[src/rtl/mem_port_arbiter_pkg.sv]
// rtl/mem_port_arbiter_pkg.sv - shared types and constants for the data-RAM port arbiter
package mem_arb_pkg;

    localparam int         NUM_WAYS   = 2;
    localparam logic [2:0] WRITE_DONE = 3'b111;

    typedef enum logic [1:0] {
        IDLE    = 2'd0,
        RD_WAIT = 2'd1,
        WR_WAIT = 2'd2
    } arb_state_e;

    typedef struct packed {
        logic        we;
        logic [31:0] addr;
        logic [63:0] wdata;
        logic [3:0]  wmask;
        logic [1:0]  pID;
    } mem_req_t;

endpackage

[src/rtl/mem_port_arbiter_if.sv]
// rtl/mem_port_arbiter_if.sv - per-way request/response and RAM port bundle
interface mem_port_arbiter_if;
    import mem_arb_pkg::*;

    logic [NUM_WAYS-1:0]       req_valid_i;
    logic [NUM_WAYS-1:0]       req_we_i;
    logic [NUM_WAYS-1:0][31:0] req_addr_i;
    logic [NUM_WAYS-1:0][63:0] req_wdata_i;
    logic [NUM_WAYS-1:0][3:0]  req_wmask_i;
    logic [NUM_WAYS-1:0][1:0]  req_pID_i;
    logic [NUM_WAYS-1:0]       req_ready_o;
    logic [NUM_WAYS-1:0]       resp_valid_o;
    logic [63:0]               resp_rdata_o;
    logic                      resp_err_o;
    logic [1:0]                resp_pID_o;
    logic [31:0]               readAddr_o;
    logic [31:0]               writeAddr_o;
    logic [63:0]               writeData_o;
    logic [3:0]                writeMask_o;
    logic [63:0]               readData_i;
    logic                      dataOk_i;
    logic [2:0]                writeState_i;

    modport slave (
        input  req_valid_i, req_we_i, req_addr_i, req_wdata_i, req_wmask_i, req_pID_i,
        input  readData_i, dataOk_i, writeState_i,
        output req_ready_o, resp_valid_o, resp_rdata_o, resp_err_o, resp_pID_o,
        output readAddr_o, writeAddr_o, writeData_o, writeMask_o
    );

    modport master (
        output req_valid_i, req_we_i, req_addr_i, req_wdata_i, req_wmask_i, req_pID_i,
        output readData_i, dataOk_i, writeState_i,
        input  req_ready_o, resp_valid_o, resp_rdata_o, resp_err_o, resp_pID_o,
        input  readAddr_o, writeAddr_o, writeData_o, writeMask_o
    );

endinterface

[src/rtl/mem_port_arbiter_rr_arbiter2.sv]
// rtl/mem_port_arbiter_rr_arbiter2.sv - two-way round-robin grant with last-grant memory
module rr_arbiter2 (
    input  logic       clk,
    input  logic       reset_n,
    input  logic [1:0] i_req,
    output logic [1:0] o_grant,
    output logic       o_grant_idx
);

    logic r_last_grant;
    logic w_idx;

    always_comb begin
        w_idx = 1'b0;
        case (i_req)
            2'b10:   w_idx = 1'b1;
            2'b11:   w_idx = ~r_last_grant;
            default: w_idx = 1'b0;
        endcase
    end

    assign o_grant_idx = w_idx;
    assign o_grant     = (i_req == 2'b00) ? 2'b00 : (w_idx ? 2'b10 : 2'b01);

    // Reset to way1 so that way0 wins the first tie.
    always_ff @(posedge clk or negedge reset_n) begin
        if (!reset_n) begin
            r_last_grant <= 1'b1;
        end else if (|i_req) begin
            r_last_grant <= w_idx;
        end
    end

endmodule

[src/rtl/mem_port_arbiter.sv]
// rtl/mem_port_arbiter.sv - shares one data-RAM port between two ways; MEM_ARB_PERF_EN adds perf counters
module mem_port_arbiter
    import mem_arb_pkg::*;
#(
    parameter int TIMEOUT_CYCLES = 255
) (
    input  logic        clk,
    input  logic        reset_n,
`ifdef MEM_ARB_PERF_EN
    output logic [31:0] perf_accesses_o,
    output logic [31:0] perf_conflicts_o,
    output logic [15:0] perf_timeouts_o,
`endif
    mem_port_arbiter_if.slave bus
);

    localparam int             CW       = (TIMEOUT_CYCLES > 1) ? $clog2(TIMEOUT_CYCLES) : 1;
    localparam logic [CW-1:0]  CNT_LAST = CW'(TIMEOUT_CYCLES - 1);

    arb_state_e    r_state;
    logic          r_gidx;
    logic [1:0]    r_pid;
    logic [CW-1:0] r_cnt;

    logic [1:0]    w_req;
    logic [1:0]    w_grant;
    logic          w_gidx;
    logic          w_accept;
    logic          w_done;
    logic          w_timeout;
    mem_req_t      w_sel;

    assign w_req    = bus.req_valid_i & {2{r_state == IDLE}};
    assign w_accept = |w_req;

    rr_arbiter2 u_rr (
        .clk        (clk),
        .reset_n    (reset_n),
        .i_req      (w_req),
        .o_grant    (w_grant),
        .o_grant_idx(w_gidx)
    );

    assign bus.req_ready_o = w_grant;

    always_comb begin
        w_sel.we    = bus.req_we_i[w_gidx];
        w_sel.addr  = bus.req_addr_i[w_gidx];
        w_sel.wdata = bus.req_wdata_i[w_gidx];
        w_sel.wmask = bus.req_wmask_i[w_gidx];
        w_sel.pID   = bus.req_pID_i[w_gidx];
    end

    // Completion in the last counted cycle takes priority over the timeout.
    assign w_done    = ((r_state == RD_WAIT) && bus.dataOk_i) ||
                       ((r_state == WR_WAIT) && (bus.writeState_i == WRITE_DONE));
    assign w_timeout = (r_state != IDLE) && !w_done && (r_cnt == CNT_LAST);

    always_ff @(posedge clk or negedge reset_n) begin
        if (!reset_n) begin
            r_state          <= IDLE;
            r_gidx           <= 1'b0;
            r_pid            <= 2'd0;
            r_cnt            <= '0;
            bus.readAddr_o   <= '0;
            bus.writeAddr_o  <= '0;
            bus.writeData_o  <= '0;
            bus.writeMask_o  <= '0;
            bus.resp_valid_o <= '0;
            bus.resp_rdata_o <= '0;
            bus.resp_err_o   <= 1'b0;
            bus.resp_pID_o   <= 2'd0;
        end else begin
            bus.resp_valid_o <= 2'b00;
            case (r_state)
                IDLE: begin
                    if (w_accept) begin
                        r_gidx <= w_gidx;
                        r_pid  <= w_sel.pID;
                        r_cnt  <= '0;
                        if (w_sel.we) begin
                            r_state         <= WR_WAIT;
                            bus.writeAddr_o <= w_sel.addr;
                            bus.writeData_o <= w_sel.wdata;
                            bus.writeMask_o <= w_sel.wmask;
                        end else begin
                            r_state        <= RD_WAIT;
                            bus.readAddr_o <= w_sel.addr;
                        end
                    end
                end
                RD_WAIT, WR_WAIT: begin
                    if (w_done || w_timeout) begin
                        r_state          <= IDLE;
                        bus.readAddr_o   <= '0;
                        bus.writeAddr_o  <= '0;
                        bus.writeData_o  <= '0;
                        bus.writeMask_o  <= '0;
                        bus.resp_valid_o <= r_gidx ? 2'b10 : 2'b01;
                        bus.resp_pID_o   <= r_pid;
                        bus.resp_err_o   <= w_timeout;
                        bus.resp_rdata_o <= (w_done && (r_state == RD_WAIT)) ? bus.readData_i : 64'd0;
                    end else begin
                        r_cnt <= r_cnt + CW'(1);
                    end
                end
                default: r_state <= IDLE;
            endcase
        end
    end

`ifdef MEM_ARB_PERF_EN
    logic [31:0] r_perf_acc;
    logic [31:0] r_perf_conf;
    logic [15:0] r_perf_tmo;

    always_ff @(posedge clk or negedge reset_n) begin
        if (!reset_n) begin
            r_perf_acc  <= '0;
            r_perf_conf <= '0;
            r_perf_tmo  <= '0;
        end else begin
            if (w_accept && (r_perf_acc != '1)) r_perf_acc <= r_perf_acc + 32'd1;
            if ((w_req == 2'b11) && (r_perf_conf != '1)) r_perf_conf <= r_perf_conf + 32'd1;
            if (w_timeout && (r_perf_tmo != '1)) r_perf_tmo <= r_perf_tmo + 16'd1;
        end
    end

    assign perf_accesses_o  = r_perf_acc;
    assign perf_conflicts_o = r_perf_conf;
    assign perf_timeouts_o  = r_perf_tmo;
`endif

endmodule

[src/flat_wrapper.sv]
// flat-port wrapper written by rule: the top's interface ports become plain ports
module mem_port_arbiter_flat import mem_arb_pkg::*;
#(
    parameter int TIMEOUT_CYCLES = 255
)
  (clk, reset_n, bus_req_valid_i, bus_req_we_i, bus_req_addr_i, bus_req_wdata_i, bus_req_wmask_i, bus_req_pID_i, bus_readData_i, bus_dataOk_i, bus_writeState_i, bus_req_ready_o, bus_resp_valid_o, bus_resp_rdata_o, bus_resp_err_o, bus_resp_pID_o, bus_readAddr_o, bus_writeAddr_o, bus_writeData_o, bus_writeMask_o);
  mem_port_arbiter_if bus_i ();
  input  logic clk;
  input  logic reset_n;
  input wire logic [$bits(bus_i.req_valid_i)-1:0] bus_req_valid_i;
  input wire logic [$bits(bus_i.req_we_i)-1:0] bus_req_we_i;
  input wire logic [$bits(bus_i.req_addr_i)-1:0] bus_req_addr_i;
  input wire logic [$bits(bus_i.req_wdata_i)-1:0] bus_req_wdata_i;
  input wire logic [$bits(bus_i.req_wmask_i)-1:0] bus_req_wmask_i;
  input wire logic [$bits(bus_i.req_pID_i)-1:0] bus_req_pID_i;
  input wire logic [$bits(bus_i.readData_i)-1:0] bus_readData_i;
  input wire logic [$bits(bus_i.dataOk_i)-1:0] bus_dataOk_i;
  input wire logic [$bits(bus_i.writeState_i)-1:0] bus_writeState_i;
  output wire logic [$bits(bus_i.req_ready_o)-1:0] bus_req_ready_o;
  output wire logic [$bits(bus_i.resp_valid_o)-1:0] bus_resp_valid_o;
  output wire logic [$bits(bus_i.resp_rdata_o)-1:0] bus_resp_rdata_o;
  output wire logic [$bits(bus_i.resp_err_o)-1:0] bus_resp_err_o;
  output wire logic [$bits(bus_i.resp_pID_o)-1:0] bus_resp_pID_o;
  output wire logic [$bits(bus_i.readAddr_o)-1:0] bus_readAddr_o;
  output wire logic [$bits(bus_i.writeAddr_o)-1:0] bus_writeAddr_o;
  output wire logic [$bits(bus_i.writeData_o)-1:0] bus_writeData_o;
  output wire logic [$bits(bus_i.writeMask_o)-1:0] bus_writeMask_o;
  assign bus_i.req_valid_i = bus_req_valid_i;
  assign bus_i.req_we_i = bus_req_we_i;
  assign bus_i.req_addr_i = bus_req_addr_i;
  assign bus_i.req_wdata_i = bus_req_wdata_i;
  assign bus_i.req_wmask_i = bus_req_wmask_i;
  assign bus_i.req_pID_i = bus_req_pID_i;
  assign bus_i.readData_i = bus_readData_i;
  assign bus_i.dataOk_i = bus_dataOk_i;
  assign bus_i.writeState_i = bus_writeState_i;
  assign bus_req_ready_o = bus_i.req_ready_o;
  assign bus_resp_valid_o = bus_i.resp_valid_o;
  assign bus_resp_rdata_o = bus_i.resp_rdata_o;
  assign bus_resp_err_o = bus_i.resp_err_o;
  assign bus_resp_pID_o = bus_i.resp_pID_o;
  assign bus_readAddr_o = bus_i.readAddr_o;
  assign bus_writeAddr_o = bus_i.writeAddr_o;
  assign bus_writeData_o = bus_i.writeData_o;
  assign bus_writeMask_o = bus_i.writeMask_o;
  mem_port_arbiter #(.TIMEOUT_CYCLES(TIMEOUT_CYCLES)) u_core (.clk(clk), .reset_n(reset_n), .bus(bus_i));
endmodule
[config.mk]
export PLATFORM = ihp-sg13g2
export DESIGN_NAME = mem_port_arbiter_flat
export DESIGN_NICKNAME = d
export VERILOG_FILES = /design/src/rtl/mem_port_arbiter_pkg.sv /design/src/rtl/mem_port_arbiter_if.sv /design/src/rtl/mem_port_arbiter_rr_arbiter2.sv /design/src/rtl/mem_port_arbiter.sv /design/src/flat_wrapper.sv
export SDC_FILE = /design/constraint.sdc
export NUM_CORES = 1
export LEC_CHECK = 0
export BUFFER_PORTS_ARGS = -buffer_cell sg13g2_buf_2
export CELL_PAD_IN_SITES_DETAIL_PLACEMENT = 1
export CELL_PAD_IN_SITES_GLOBAL_PLACEMENT = 2
export CORE_MARGIN = 35
export CORE_UTILIZATION = 27
export CTS_BUF_LIST = sg13g2_buf_4 sg13g2_buf_8
export DETAILED_ROUTE_END_ITERATION = 8
export PLACE_DENSITY_LB_ADDON = 0.1
export SYNTH_ARGS = -nofsm -noshare
export SYNTH_HDL_FRONTEND = slang
export SYNTH_HIERARCHICAL = 1
export SYNTH_SLANG_ARGS = --single-unit
[constraint.sdc]
create_clock -name clk -period 1.75 [get_ports clk]
set_input_delay 0.0875 -clock clk [delete_from_list [all_inputs] [get_ports clk]]
set_output_delay 0.0875 -clock clk [all_outputs]
set_load 0.01 [all_outputs]
==> impl_metrics.env, run 1 <==
export IMPL_dieArea_sq_um=109000
export IMPL_crit_buf_inv=5
export IMPL_root_buffer="buf_8"
export IMPL_antenna_found_initial=0
export IMPL_io_buffers=480
export IMPL_ys_seq_area_frac=0.576
export IMPL_arrival_ns=1.78
export IMPL_grt_first_pass_wirelength_microns=87900
export IMPL_layout_setup_ws_ns=0.129
export IMPL_die_h_microns=330
export IMPL_fin_crit_ns=1.62
export IMPL_drcViolationCount=0
export IMPL_grt_usage=0.0742
export IMPL_initial_core_util=0.274
export IMPL_fmax_mhz=617
export IMPL_drv_cap=0
export IMPL_setup_violations=0
export IMPL_path_delay_family="buffers and inverters"
export IMPL_drive_gt1_frac=0.372
export IMPL_cts_tree="built"
export IMPL_path_cells="nand4_1 > nor4_2 > buf_1 > o21ai_1 > buf_8 > buf_2 > buf_1 > a22oi_1 > inv_1"
export IMPL_htree_levels=2
export IMPL_nNetsFinal=1882
export IMPL_synth_area_mux_share=0.0377
export IMPL_slowest_stage="nand4_1"
export IMPL_clk_pin_slew_ns=0.03
export IMPL_seqPwrFrac=0.513
export IMPL_crit_required_ns=1.91
export IMPL_synth_warnings=5
export IMPL_power_internal_uw=14800
export IMPL_dr_pass1_iters=4
export IMPL_synthXorXnorAreaFrac=0.00238
export IMPL_outcome="finished clean"
export IMPL_syn_nets=1217
export IMPL_synth_avg_cell_area_sq_um=19.5
export IMPL_clkPwrFrac=0.128
export IMPL_synth_comb_area_leader="compound AO/OA/AOI/OAI gates"
export IMPL_hold_viol=0
export IMPL_syn_inst=939
export IMPL_dp_hpwl_microns=54100
export IMPL_hp_class="in -> reg"
export IMPL_via_count=8909
export IMPL_place_inst=1503
export IMPL_hold_worst_slack_ns=0.0357
export IMPL_drtIter0Drc=299
export IMPL_die_x_microns=330
export IMPL_nWellTaps=0
export IMPL_cts_buffers_inserted=32
export IMPL_slew_violations=0
export IMPL_grt_max_degree=9
export IMPL_num_io_pins=481
export IMPL_p_sw_frac=0.287
export IMPL_fanout_violations=0
export IMPL_crit_type="reg -> reg"
export IMPL_postRouteAntennaNets=0
export IMPL_fp_row_count=68
export IMPL_critPathLaunchType="register"
export IMPL_skew_ns=0.00980
export IMPL_ir_drop_mv=10.3
export IMPL_cp_max_fo=8
export IMPL_insertion_delay_ns=0.28
export IMPL_path_common_cell="buf_1"
export IMPL_synth_distinct_cells=31
export IMPL_wl_microns=65000
export IMPL_ys_ff_latch=215
export IMPL_grt_pass1_vias=10173
export IMPL_overflow=0
export IMPL_p_switching_uw=5940
export IMPL_wl_per_cell_microns=40.5
export IMPL_synth_compound_area_frac=0.174
export IMPL_power_density_nw_per_um2=842
export IMPL_power_total_uw=20700
export IMPL_stdcell_count=1604
export IMPL_cp_slowest_stage_delay_ns=0.24
export IMPL_areaGrowthSynthToFinish_pct=34.7
export IMPL_comb_power_share=0.359
export IMPL_fillers=4702
export IMPL_relSlewSlack=0.861
export IMPL_viasPerCell=5.55
export IMPL_tightest_slew_ns=0.348
export IMPL_fin_crit_sh=0.926
export IMPL_pre_cts_ws_ns=-0.0412
export IMPL_leakage_uw=2.67
export IMPL_coreArea_sq_um=66700
export IMPL_clockBufferDepth=3
export IMPL_cts_sinks=215
export IMPL_gp_congestion=0.609
export IMPL_netlist_area_sq_um=18300
export IMPL_diodes=0
export IMPL_synth_simple_area_share=0.123
export IMPL_end_kind="register"
worst register-to-register path, stage delays in order (launching register included):
cell      delay [ns]
dfrbpq_1        0.21
nand4_1         0.24
nor4_2          0.23
buf_1           0.16
o21ai_1         0.10
buf_8           0.11
buf_2           0.12
buf_1           0.17
a22oi_1         0.14
inv_1           0.05
path summary, 6_finish.rpt:
kind | start | endpoint | slack [ns] | cells past startpoint
max | u_core/r_cnt[4] | u_core/bus.resp_rdata_o[3] | 0.13 | 9
min in group asynchronous | reset_n | u_core/bus.writeData_o[49] | 0.06 | 1
min reg2reg | u_core/r_gidx | u_core/bus.resp_valid_o[0] | 0.25 | 1
max in group asynchronous | reset_n | u_core/bus.resp_rdata_o[25] | 1.06 | 4
max reg2reg | u_core/r_cnt[4] | u_core/bus.resp_rdata_o[3] | 0.13 | 9
min | bus_readData_i[3] | u_core/bus.resp_rdata_o[3] | 0.04 | 3
power by group through the flow:
| stage | Clock, uW | Combinational (uW) | Sequential, uW |
|---|---|---|---|
| finish | 2650 | 7440 | 10600 |
| global route | 2910 | 8240 | 10800 |
| CTS | 2730 | 7550 | 10700 |
| detailed placement | 0 | 7430 | 10700 |
| global placement | 0 | 7390 | 10700 |
| floorplan | 0 | 4020 | 11000 |
timing repair:
action                                  in CTS  in global routing
endpoints found under the setup margin      52                106
endpoints found under the hold margin       62                  1
setup buffers                                3                  1
pin swaps                                    0                  1
resized for setup                            0                 22
hold buffers                                62                  1
registers in the layout, indices dropped and copies added (netlist names):
register	flops
u_core/bus.resp_valid_o	2
u_core/r_state	2
u_core/bus.readAddr_o	32
u_core/bus.writeAddr_o	32
u_core/bus.writeData_o	64
u_core/r_pid	2
u_core/r_cnt	8
u_core/u_rr/r_last_grant	1
u_core/bus.resp_rdata_o	64
u_core/bus.resp_err_o	1
u_core/bus.resp_pID_o	2
u_core/bus.writeMask_o	4
u_core/r_gidx	1
Yosys cell counts:
| cell type | instances | area share |
|---|---|---|
| a21o_1 | 134 | 0.093 |
| a21oi_1 | 76 | 0.038 |
| nand2b_1 | 6 | 0.0030 |
| nor4_1 | 2 | 0.0012 |
| nand3b_1 | 1 | 0.00070 |
| nand3_1 | 5 | 0.0025 |
| or3_2 | 2 | 0.0016 |
| nor2b_1 | 104 | 0.052 |
| buf_4 | 6 | 0.0048 |
| buf_8 | 13 | 0.017 |
| buf_1 | 33 | 0.013 |
| or2_1 | 1 | 0.00050 |
| nand4_1 | 1 | 0.00060 |
| or3_1 | 2 | 0.0014 |
| dfrbpq_1 | 215 | 0.58 |
| mux2_2 | 30 | 0.033 |
| a22oi_1 | 65 | 0.039 |
| inv_1 | 72 | 0.021 |
| xnor2_1 | 3 | 0.0024 |
| and2_1 | 37 | 0.018 |
| nor3_1 | 3 | 0.0015 |
| nor2_1 | 85 | 0.034 |
| nor3_2 | 1 | 0.00089 |
| o21ai_1 | 10 | 0.0050 |
| buf_2 | 6 | 0.0030 |
| or2_2 | 1 | 0.00060 |
| buf_16 | 11 | 0.027 |
| mux2_1 | 5 | 0.0050 |
| nor2_2 | 1 | 0.00060 |
| nand2_1 | 7 | 0.0028 |
| nor4_2 | 1 | 0.0012 |
cells in the final DEF (no fill, tap or decap):
master         count
buf_2            510
dfrbpq_1         215
a21o_1           134
buf_1            111
nor2b_1          104
nor2_1            85
a21oi_1           76
inv_1             73
a22oi_1           65
dlygate4sd3_1     63
buf_8             38
and2_1            37
mux2_2            30
buf_4             11
o21ai_1           10
nand2_1            7
nand2b_1           5
nand3_1            5
mux2_1             5
xnor2_1            3
nor3_2             2
or3_2              2
nor4_1             2
or3_1              2
nor3_1             2
nand3b_1           1
nand4_1            1
nor2_2             1
nor4_2             1
nand2b_2           1
or2_2              1
or2_1              1
cell families (layout without fill, tap and decap cells):
kind of cell,Yosys count,in the layout
AOI/OAI and AO/OA,285,285
xor gates and xnor gates,3,3
buffers and inverters,141,806
DFF,215,215
muxes,35,35
and+or+nand+nor,260,260
cell type report:
| class | instances | area [sq um] | share of cell area |
|---|---|---|---|
| clock inverters | 1 | 5.44 | 0.000221 |
| repair buffers | 700 | 6740 | 0.274 |
| clock buffers | 33 | 778 | 0.0316 |
| flip-flops and latches | 215 | 10500 | 0.428 |
| inverters | 72 | 392 | 0.0159 |
| multi-input cells | 583 | 6180 | 0.251 |
stage by stage:
step / util / cell area [sq um] / TNS (ns)
after floorplan: - / 18300 / 0
after global placement: 0.340 / 22700 / 0
after detailed placement: 0.340 / 22700 / -0.502
after CTS: 0.367 / 24500 / 0
after global routing: 0.369 / 24600 / -0.0565
final: 0.369 / 24600 / 0
routing by layer:
metal / vias up / GRT usage / wire length (microns)
Metal5: - / 0 / 0
Metal4: 0 / 0 / 517
Metal3: 34 / 0.129 / 31100
Metal2: 4207 / 0.171 / 33400
Metal1: 4668 / - / -
(Power assumes the default switching activity.)
==> run 2: changes to the inputs <==
Settings changed: CELL_PAD_IN_SITES_DETAIL_PLACEMENT 1 to 2.
==> run 2 against run 1 <==
Effect of this change: register-to-register slack about the same; via count increased by 1.1%; total power increased by 0.48%; largest cell class unchanged.
==> impl_metrics.env, run 2 (same netlist as run 1, synthesis figures left out) <==
export IMPL_crit_path_end="u_core/bus.writeData_o[25]"
export IMPL_cts_buffers_inserted=32
export IMPL_skew_ns=0.00726
export IMPL_root_buffer="buf_8"
export IMPL_initial_core_util=0.274
export IMPL_nNetsFinal=1880
export IMPL_grt_max_degree=9
export IMPL_r2r_end="u_core/bus.writeData_o[25]"
export IMPL_fillers=4542
export IMPL_layout_setup_ws_ns=0.128
export IMPL_fp_row_count=68
export IMPL_critPathLaunchType="register"
export IMPL_cts_tree="built"
export IMPL_slew_violations=0
export IMPL_crit_required_ns=1.91
export IMPL_setup_violations=0
export IMPL_r2r_start="u_core/r_state[0]"
export IMPL_overflow=0
export IMPL_top_regs="u_core/bus.resp_rdata_o: 64 flops, u_core/bus.writeData_o: 64 flops"
export IMPL_final_util=0.369
export IMPL_fin_crit_sh=0.927
export IMPL_layout_commonest_cell="buf_2"
export IMPL_viasPerCell=5.62
export IMPL_end_kind="register"
export IMPL_hp_class="in -> reg"
export IMPL_setup_worst_path_start="u_core/r_state[0]"
export IMPL_tightest_slew_ns=0.355
export IMPL_leakage_uw=2.75
export IMPL_postRouteAntennaNets=0
export IMPL_r2r_setup_slack_ns=0.13
export IMPL_grt_first_pass_wirelength_microns=92400
export IMPL_crit_type="reg -> reg"
export IMPL_detailed_place_area_sq_um=22700
export IMPL_dr_pass1_iters=5
export IMPL_nWellTaps=0
export IMPL_fmax_mhz=616
export IMPL_grt_pass1_vias=10430
export IMPL_coreArea_sq_um=66700
export IMPL_htree_levels=2
export IMPL_drv_cap=0
export IMPL_die_h_microns=330
export IMPL_fin_tns_setup_ns=0
export IMPL_grt_usage=0.0777
export IMPL_num_io_pins=481
export IMPL_io_buffers=480
export IMPL_cts_sinks=215
export IMPL_fin_crit_ns=1.62
export IMPL_clockBufferDepth=3
export IMPL_die_x_microns=330
export IMPL_drive_gt1_frac=0.371
export IMPL_diodes=0
export IMPL_clk_pin_slew_ns=0.04
export IMPL_wl_per_cell_microns=42.0
export IMPL_power_density_nw_per_um2=846
export IMPL_drtIter0Drc=309
export IMPL_finish_instance_area_sq_um=24600
export IMPL_via_count=9010
export IMPL_areaGrowthSynthToFinish_pct=34.6
export IMPL_pre_cts_ws_ns=-0.0621
export IMPL_drcViolationCount=0
export IMPL_dieArea_sq_um=109000
export IMPL_arrival_ns=1.78
export IMPL_ir_drop_mv=13.0
export IMPL_wl_microns=67400
export IMPL_gp_congestion=0.609
export IMPL_dp_hpwl_microns=55700
export IMPL_ff2ff_path_depth=12
export IMPL_min_from="bus_readData_i[51]"
export IMPL_antenna_found_initial=0
export IMPL_outcome="finished clean"
export IMPL_fanout_violations=0
export IMPL_insertion_delay_ns=0.28
export IMPL_cp_max_fo=8
export IMPL_relSlewSlack=0.858
export IMPL_hold_viol=0
export IMPL_final_cell_mix="buf_2, dfrbpq_1, a21o_1, buf_1, nor2b_1"
-- run 2: area by class of cell --
type | count | area (sq um) | area share
sequential | 215 | 10500 | 0.428
clock inverter | 1 | 5.44 | 0.000221
timing repair buffer | 698 | 6720 | 0.273
multi-input combinational | 583 | 6170 | 0.251
clock buffer | 33 | 778 | 0.0316
inverter | 72 | 392 | 0.0159
-- run 2: worst min path at each step --
stage                                   to  cells past startpoint  slack, ns
4_1_cts        u_core/bus.resp_rdata_o[51]                      3      0.003
2_1_floorplan     u_core/bus.readAddr_o[0]                      0       0.18
3_3_place_gp    u_core/bus.resp_valid_o[0]                      1       0.24
5_1_grt        u_core/bus.resp_rdata_o[63]                      3      0.002
3_5_place_dp    u_core/bus.resp_valid_o[0]                      1       0.24
6_report       u_core/bus.resp_rdata_o[51]                      3       0.03
-- run 2: stage by stage --
step                cells  total power [uW]  hold slack [ns]
floorplan             939             15000            0.185
global route         1602             22100          0.00213
detailed placement   1503             18200            0.240
CTS                  1600             21000          0.00273
global placement     1503             18100            0.240
finish               1602             20800           0.0279
-- run 2: critical path: stages (launching register included) --
cell      delay [ns]
dfrbpq_1        0.19
nor2_2          0.07
and2_1          0.12
nand2b_1        0.09
and2_1          0.13
mux2_2          0.16
nor3_2          0.10
nand2b_1        0.13
buf_8           0.10
buf_2           0.12
buf_4           0.14
nor2_1          0.05
a21o_1          0.10
-- run 2: metal layers --
layer,GRT usage,up-vias,routed length (microns)
Metal3,0.131,28,31500
Metal4,0,0,358
Metal2,0.185,4323,35500
Metal1,-,4659,-
Metal5,0,-,0
-- run 2: power breakdown --
part | switching (uW) | internal, uW
sequential | 745 | 9920
combinational | 4020 | 3470
clock | 1280 | 1390
total | 6040 | 14800
-- run 2: timing repair --
item,in CTS,in global routing
hold buffers,62,0
setup endpoints to repair,64,109
gates resized for setup,0,19
endpoints found under the hold margin,62,0
pin swaps,0,1
setup buffers,1,2
==> run 3: changes to the inputs <==
Settings changed: ABC_AREA set to 1.
Clock period 1.75 ns to 1.7 ns, I/O delays scaled along.
==> run 3 against run 2 <==
Effect of this change: register-to-register slack better by 0.05 ns; sequential cell count unchanged; total power up 4.5%; critical endpoint is now u_core/bus.resp_rdata_o[50]; largest cell class unchanged; maximum frequency up 6.7%.
==> impl_metrics.env, run 3 <==
export IMPL_drive_gt1_frac=0.303
export IMPL_fin_tns_setup_ns=0
export IMPL_hp_class="in -> reg"
export IMPL_layout_commonest_cell="nand2_1"
export IMPL_via_count=10859
export IMPL_synth_avg_cell_area_sq_um=14.8
export IMPL_outcome="finished clean"
export IMPL_hold_worst_slack_ns=0.0506
export IMPL_clk_pin_slew_ns=0.04
export IMPL_grt_pass1_vias=12337
export IMPL_overflow=0
export IMPL_netlist_area_sq_um=19400
export IMPL_synth_top_cells_by_count="nand2_1, dfrbpq_1, nand3_1"
export IMPL_cts_tree="built"
export IMPL_io_buffers=480
export IMPL_yosysTopAreaCellShare=0.543
export IMPL_power_density_nw_per_um2=822
export IMPL_viasPerCell=5.41
export IMPL_clkPwrFrac=0.127
export IMPL_drv_cap=0
export IMPL_coreArea_sq_um=70900
export IMPL_synth_most_common_cell="nand2_1"
export IMPL_insertion_delay_ns=0.27
export IMPL_wl_per_cell_microns=37.0
export IMPL_cts_buffers_inserted=33
export IMPL_r2r_setup_slack_ns=0.18
export IMPL_yosysTopAreaCell="dfrbpq_1"
export IMPL_dp_hpwl_microns=62300
export IMPL_fillers=4989
export IMPL_nNetsFinal=2283
export IMPL_fin_crit_sh=0.895
export IMPL_grt_usage=0.0819
export IMPL_finish_instance_area_sq_um=26500
export IMPL_crit_type="reg -> reg"
export IMPL_ir_drop_mv=35.4
export IMPL_antenna_found_initial=0
export IMPL_synth_distinct_cells=21
export IMPL_p_switching_uw=7130
export IMPL_crit_required_ns=1.84
export IMPL_fin_crit_ns=1.52
export IMPL_skew_ns=0.0114
export IMPL_relSlewSlack=0.893
export IMPL_ys_seq_area_frac=0.543
export IMPL_postRouteAntennaNets=0
export IMPL_stdcell_count=2007
export IMPL_leakage_uw=2.87
export IMPL_final_util=0.374
export IMPL_die_x_microns=338
export IMPL_drtIter0Drc=351
export IMPL_root_buffer="buf_8"
export IMPL_tightest_slew_ns=0.268
export IMPL_grt_max_degree=9
export IMPL_diodes=0
export IMPL_dieArea_sq_um=114000
export IMPL_initial_core_util=0.274
export IMPL_fanout_violations=0
export IMPL_arrival_ns=1.66
export IMPL_cts_sinks=215
export IMPL_min_from="bus_req_pID_i[3]"
export IMPL_drcViolationCount=0
export IMPL_detailed_place_area_sq_um=24500
export IMPL_wl_microns=74300
export IMPL_setup_worst_path_start="u_core/r_state[0]"
export IMPL_htree_levels=2
export IMPL_num_io_pins=481
export IMPL_dr_pass1_iters=4
export IMPL_synth_warnings=5
export IMPL_end_kind="register"
export IMPL_critPathLaunchType="register"
export IMPL_areaGrowthSynthToFinish_pct=36.5
export IMPL_die_h_microns=338
export IMPL_r2r_start="u_core/r_state[0]"
export IMPL_syn_inst=1314
export IMPL_top_regs="u_core/bus.resp_rdata_o: 64 flops, u_core/bus.writeData_o: 64 flops"
export IMPL_seqPwrFrac=0.485
export IMPL_synth_top_cells_by_area="dfrbpq_1, nand2_1, nand3_1, a21oi_1, o21ai_1"
export IMPL_power_internal_uw=14600
export IMPL_nWellTaps=0
export IMPL_cp_max_fo=8
export IMPL_place_inst=1904
export IMPL_gp_congestion=0.588
export IMPL_p_sw_frac=0.328
export IMPL_fmax_mhz=658
export IMPL_grt_setup_unrepaired="no"
export IMPL_ys_ff_latch=215
export IMPL_grt_first_pass_wirelength_microns=104000
export IMPL_clockBufferDepth=3
export IMPL_hold_viol=0
export IMPL_synth_ff_type="dfrbpq_1"
export IMPL_comb_power_share=0.388
export IMPL_slew_violations=0
export IMPL_setup_violations=0
export IMPL_syn_nets=1592
export IMPL_final_cell_mix="nand2_1, buf_2, dfrbpq_1, nand3_1, buf_1"
export IMPL_fp_row_count=70
run 3: timing repair:
action | CTS | global route
hold buffers | 64 | 0
setup buffers | 0 | 2
endpoints found under the hold margin | 64 | 0
setup endpoints to repair | 0 | 133
gates resized for setup | 0 | 26
run 3: worst paths after layout:
check | to | depth (start not counted)
min in group asynchronous | u_core/bus.resp_rdata_o[63] | 2
max in group asynchronous | u_core/bus.writeData_o[33] | 4
max | u_core/bus.resp_rdata_o[50] | 11
max reg2reg | u_core/bus.resp_rdata_o[50] | 11
min | u_core/r_pid[1] | 3
min reg2reg | u_core/bus.resp_valid_o[0] | 1
run 3: power groups by stage:
stage               Sequential [uW]  Clock (uW)  Combinational (uW)
floorplan                     10900           0                3910
global placement              10600           0                8330
detailed placement            10600           0                8480
CTS                           10600        2860                8600
global route                  10700        3030                9520
finish                        10600        2760                8450
run 3: kinds of logic after synthesis:
| family | share of synthesized area |
|---|---|
| and+or+nand+nor | 0.293 |
| DFF | 0.543 |
| AOI/OAI and AO/OA | 0.0857 |
| buffers and inverters | 0.0768 |
| muxes | 0.00187 |
run 3: final cells by class:
cell class	count	area, sq um	share of cell area
sequential	215	10500	0.398
multi-input combinational	922	7390	0.279
timing repair buffer	754	7290	0.275
clock buffer	33	778	0.0294
inverter	79	446	0.0169
clock inverter	4	34.5	0.00130
run 3: metal layers:
layer	up-vias	GRT usage	wire length [microns]
Metal5	-	0	0
Metal4	0	0	602
Metal3	48	0.129	32300
Metal2	5069	0.206	41400
Metal1	5742	-	-
run 3: stage by stage:
step,setup WS (ns),power [uW]
floorplan,0.205,14800
CTS,0.0518,22000
finish,0.179,21800
global placement,0.129,18900
detailed placement,0.0741,19100
global route,0.00450,23300
run 3: critical path, stage by stage (launching register included):
cell,delay [ns]
dfrbpq_1,0.19
buf_1,0.10
inv_2,0.04
nand2_1,0.06
nor2b_2,0.13
inv_2,0.08
nand2_2,0.07
buf_1,0.19
buf_1,0.16
buf_1,0.20
nand2_1,0.09
o21ai_1,0.06
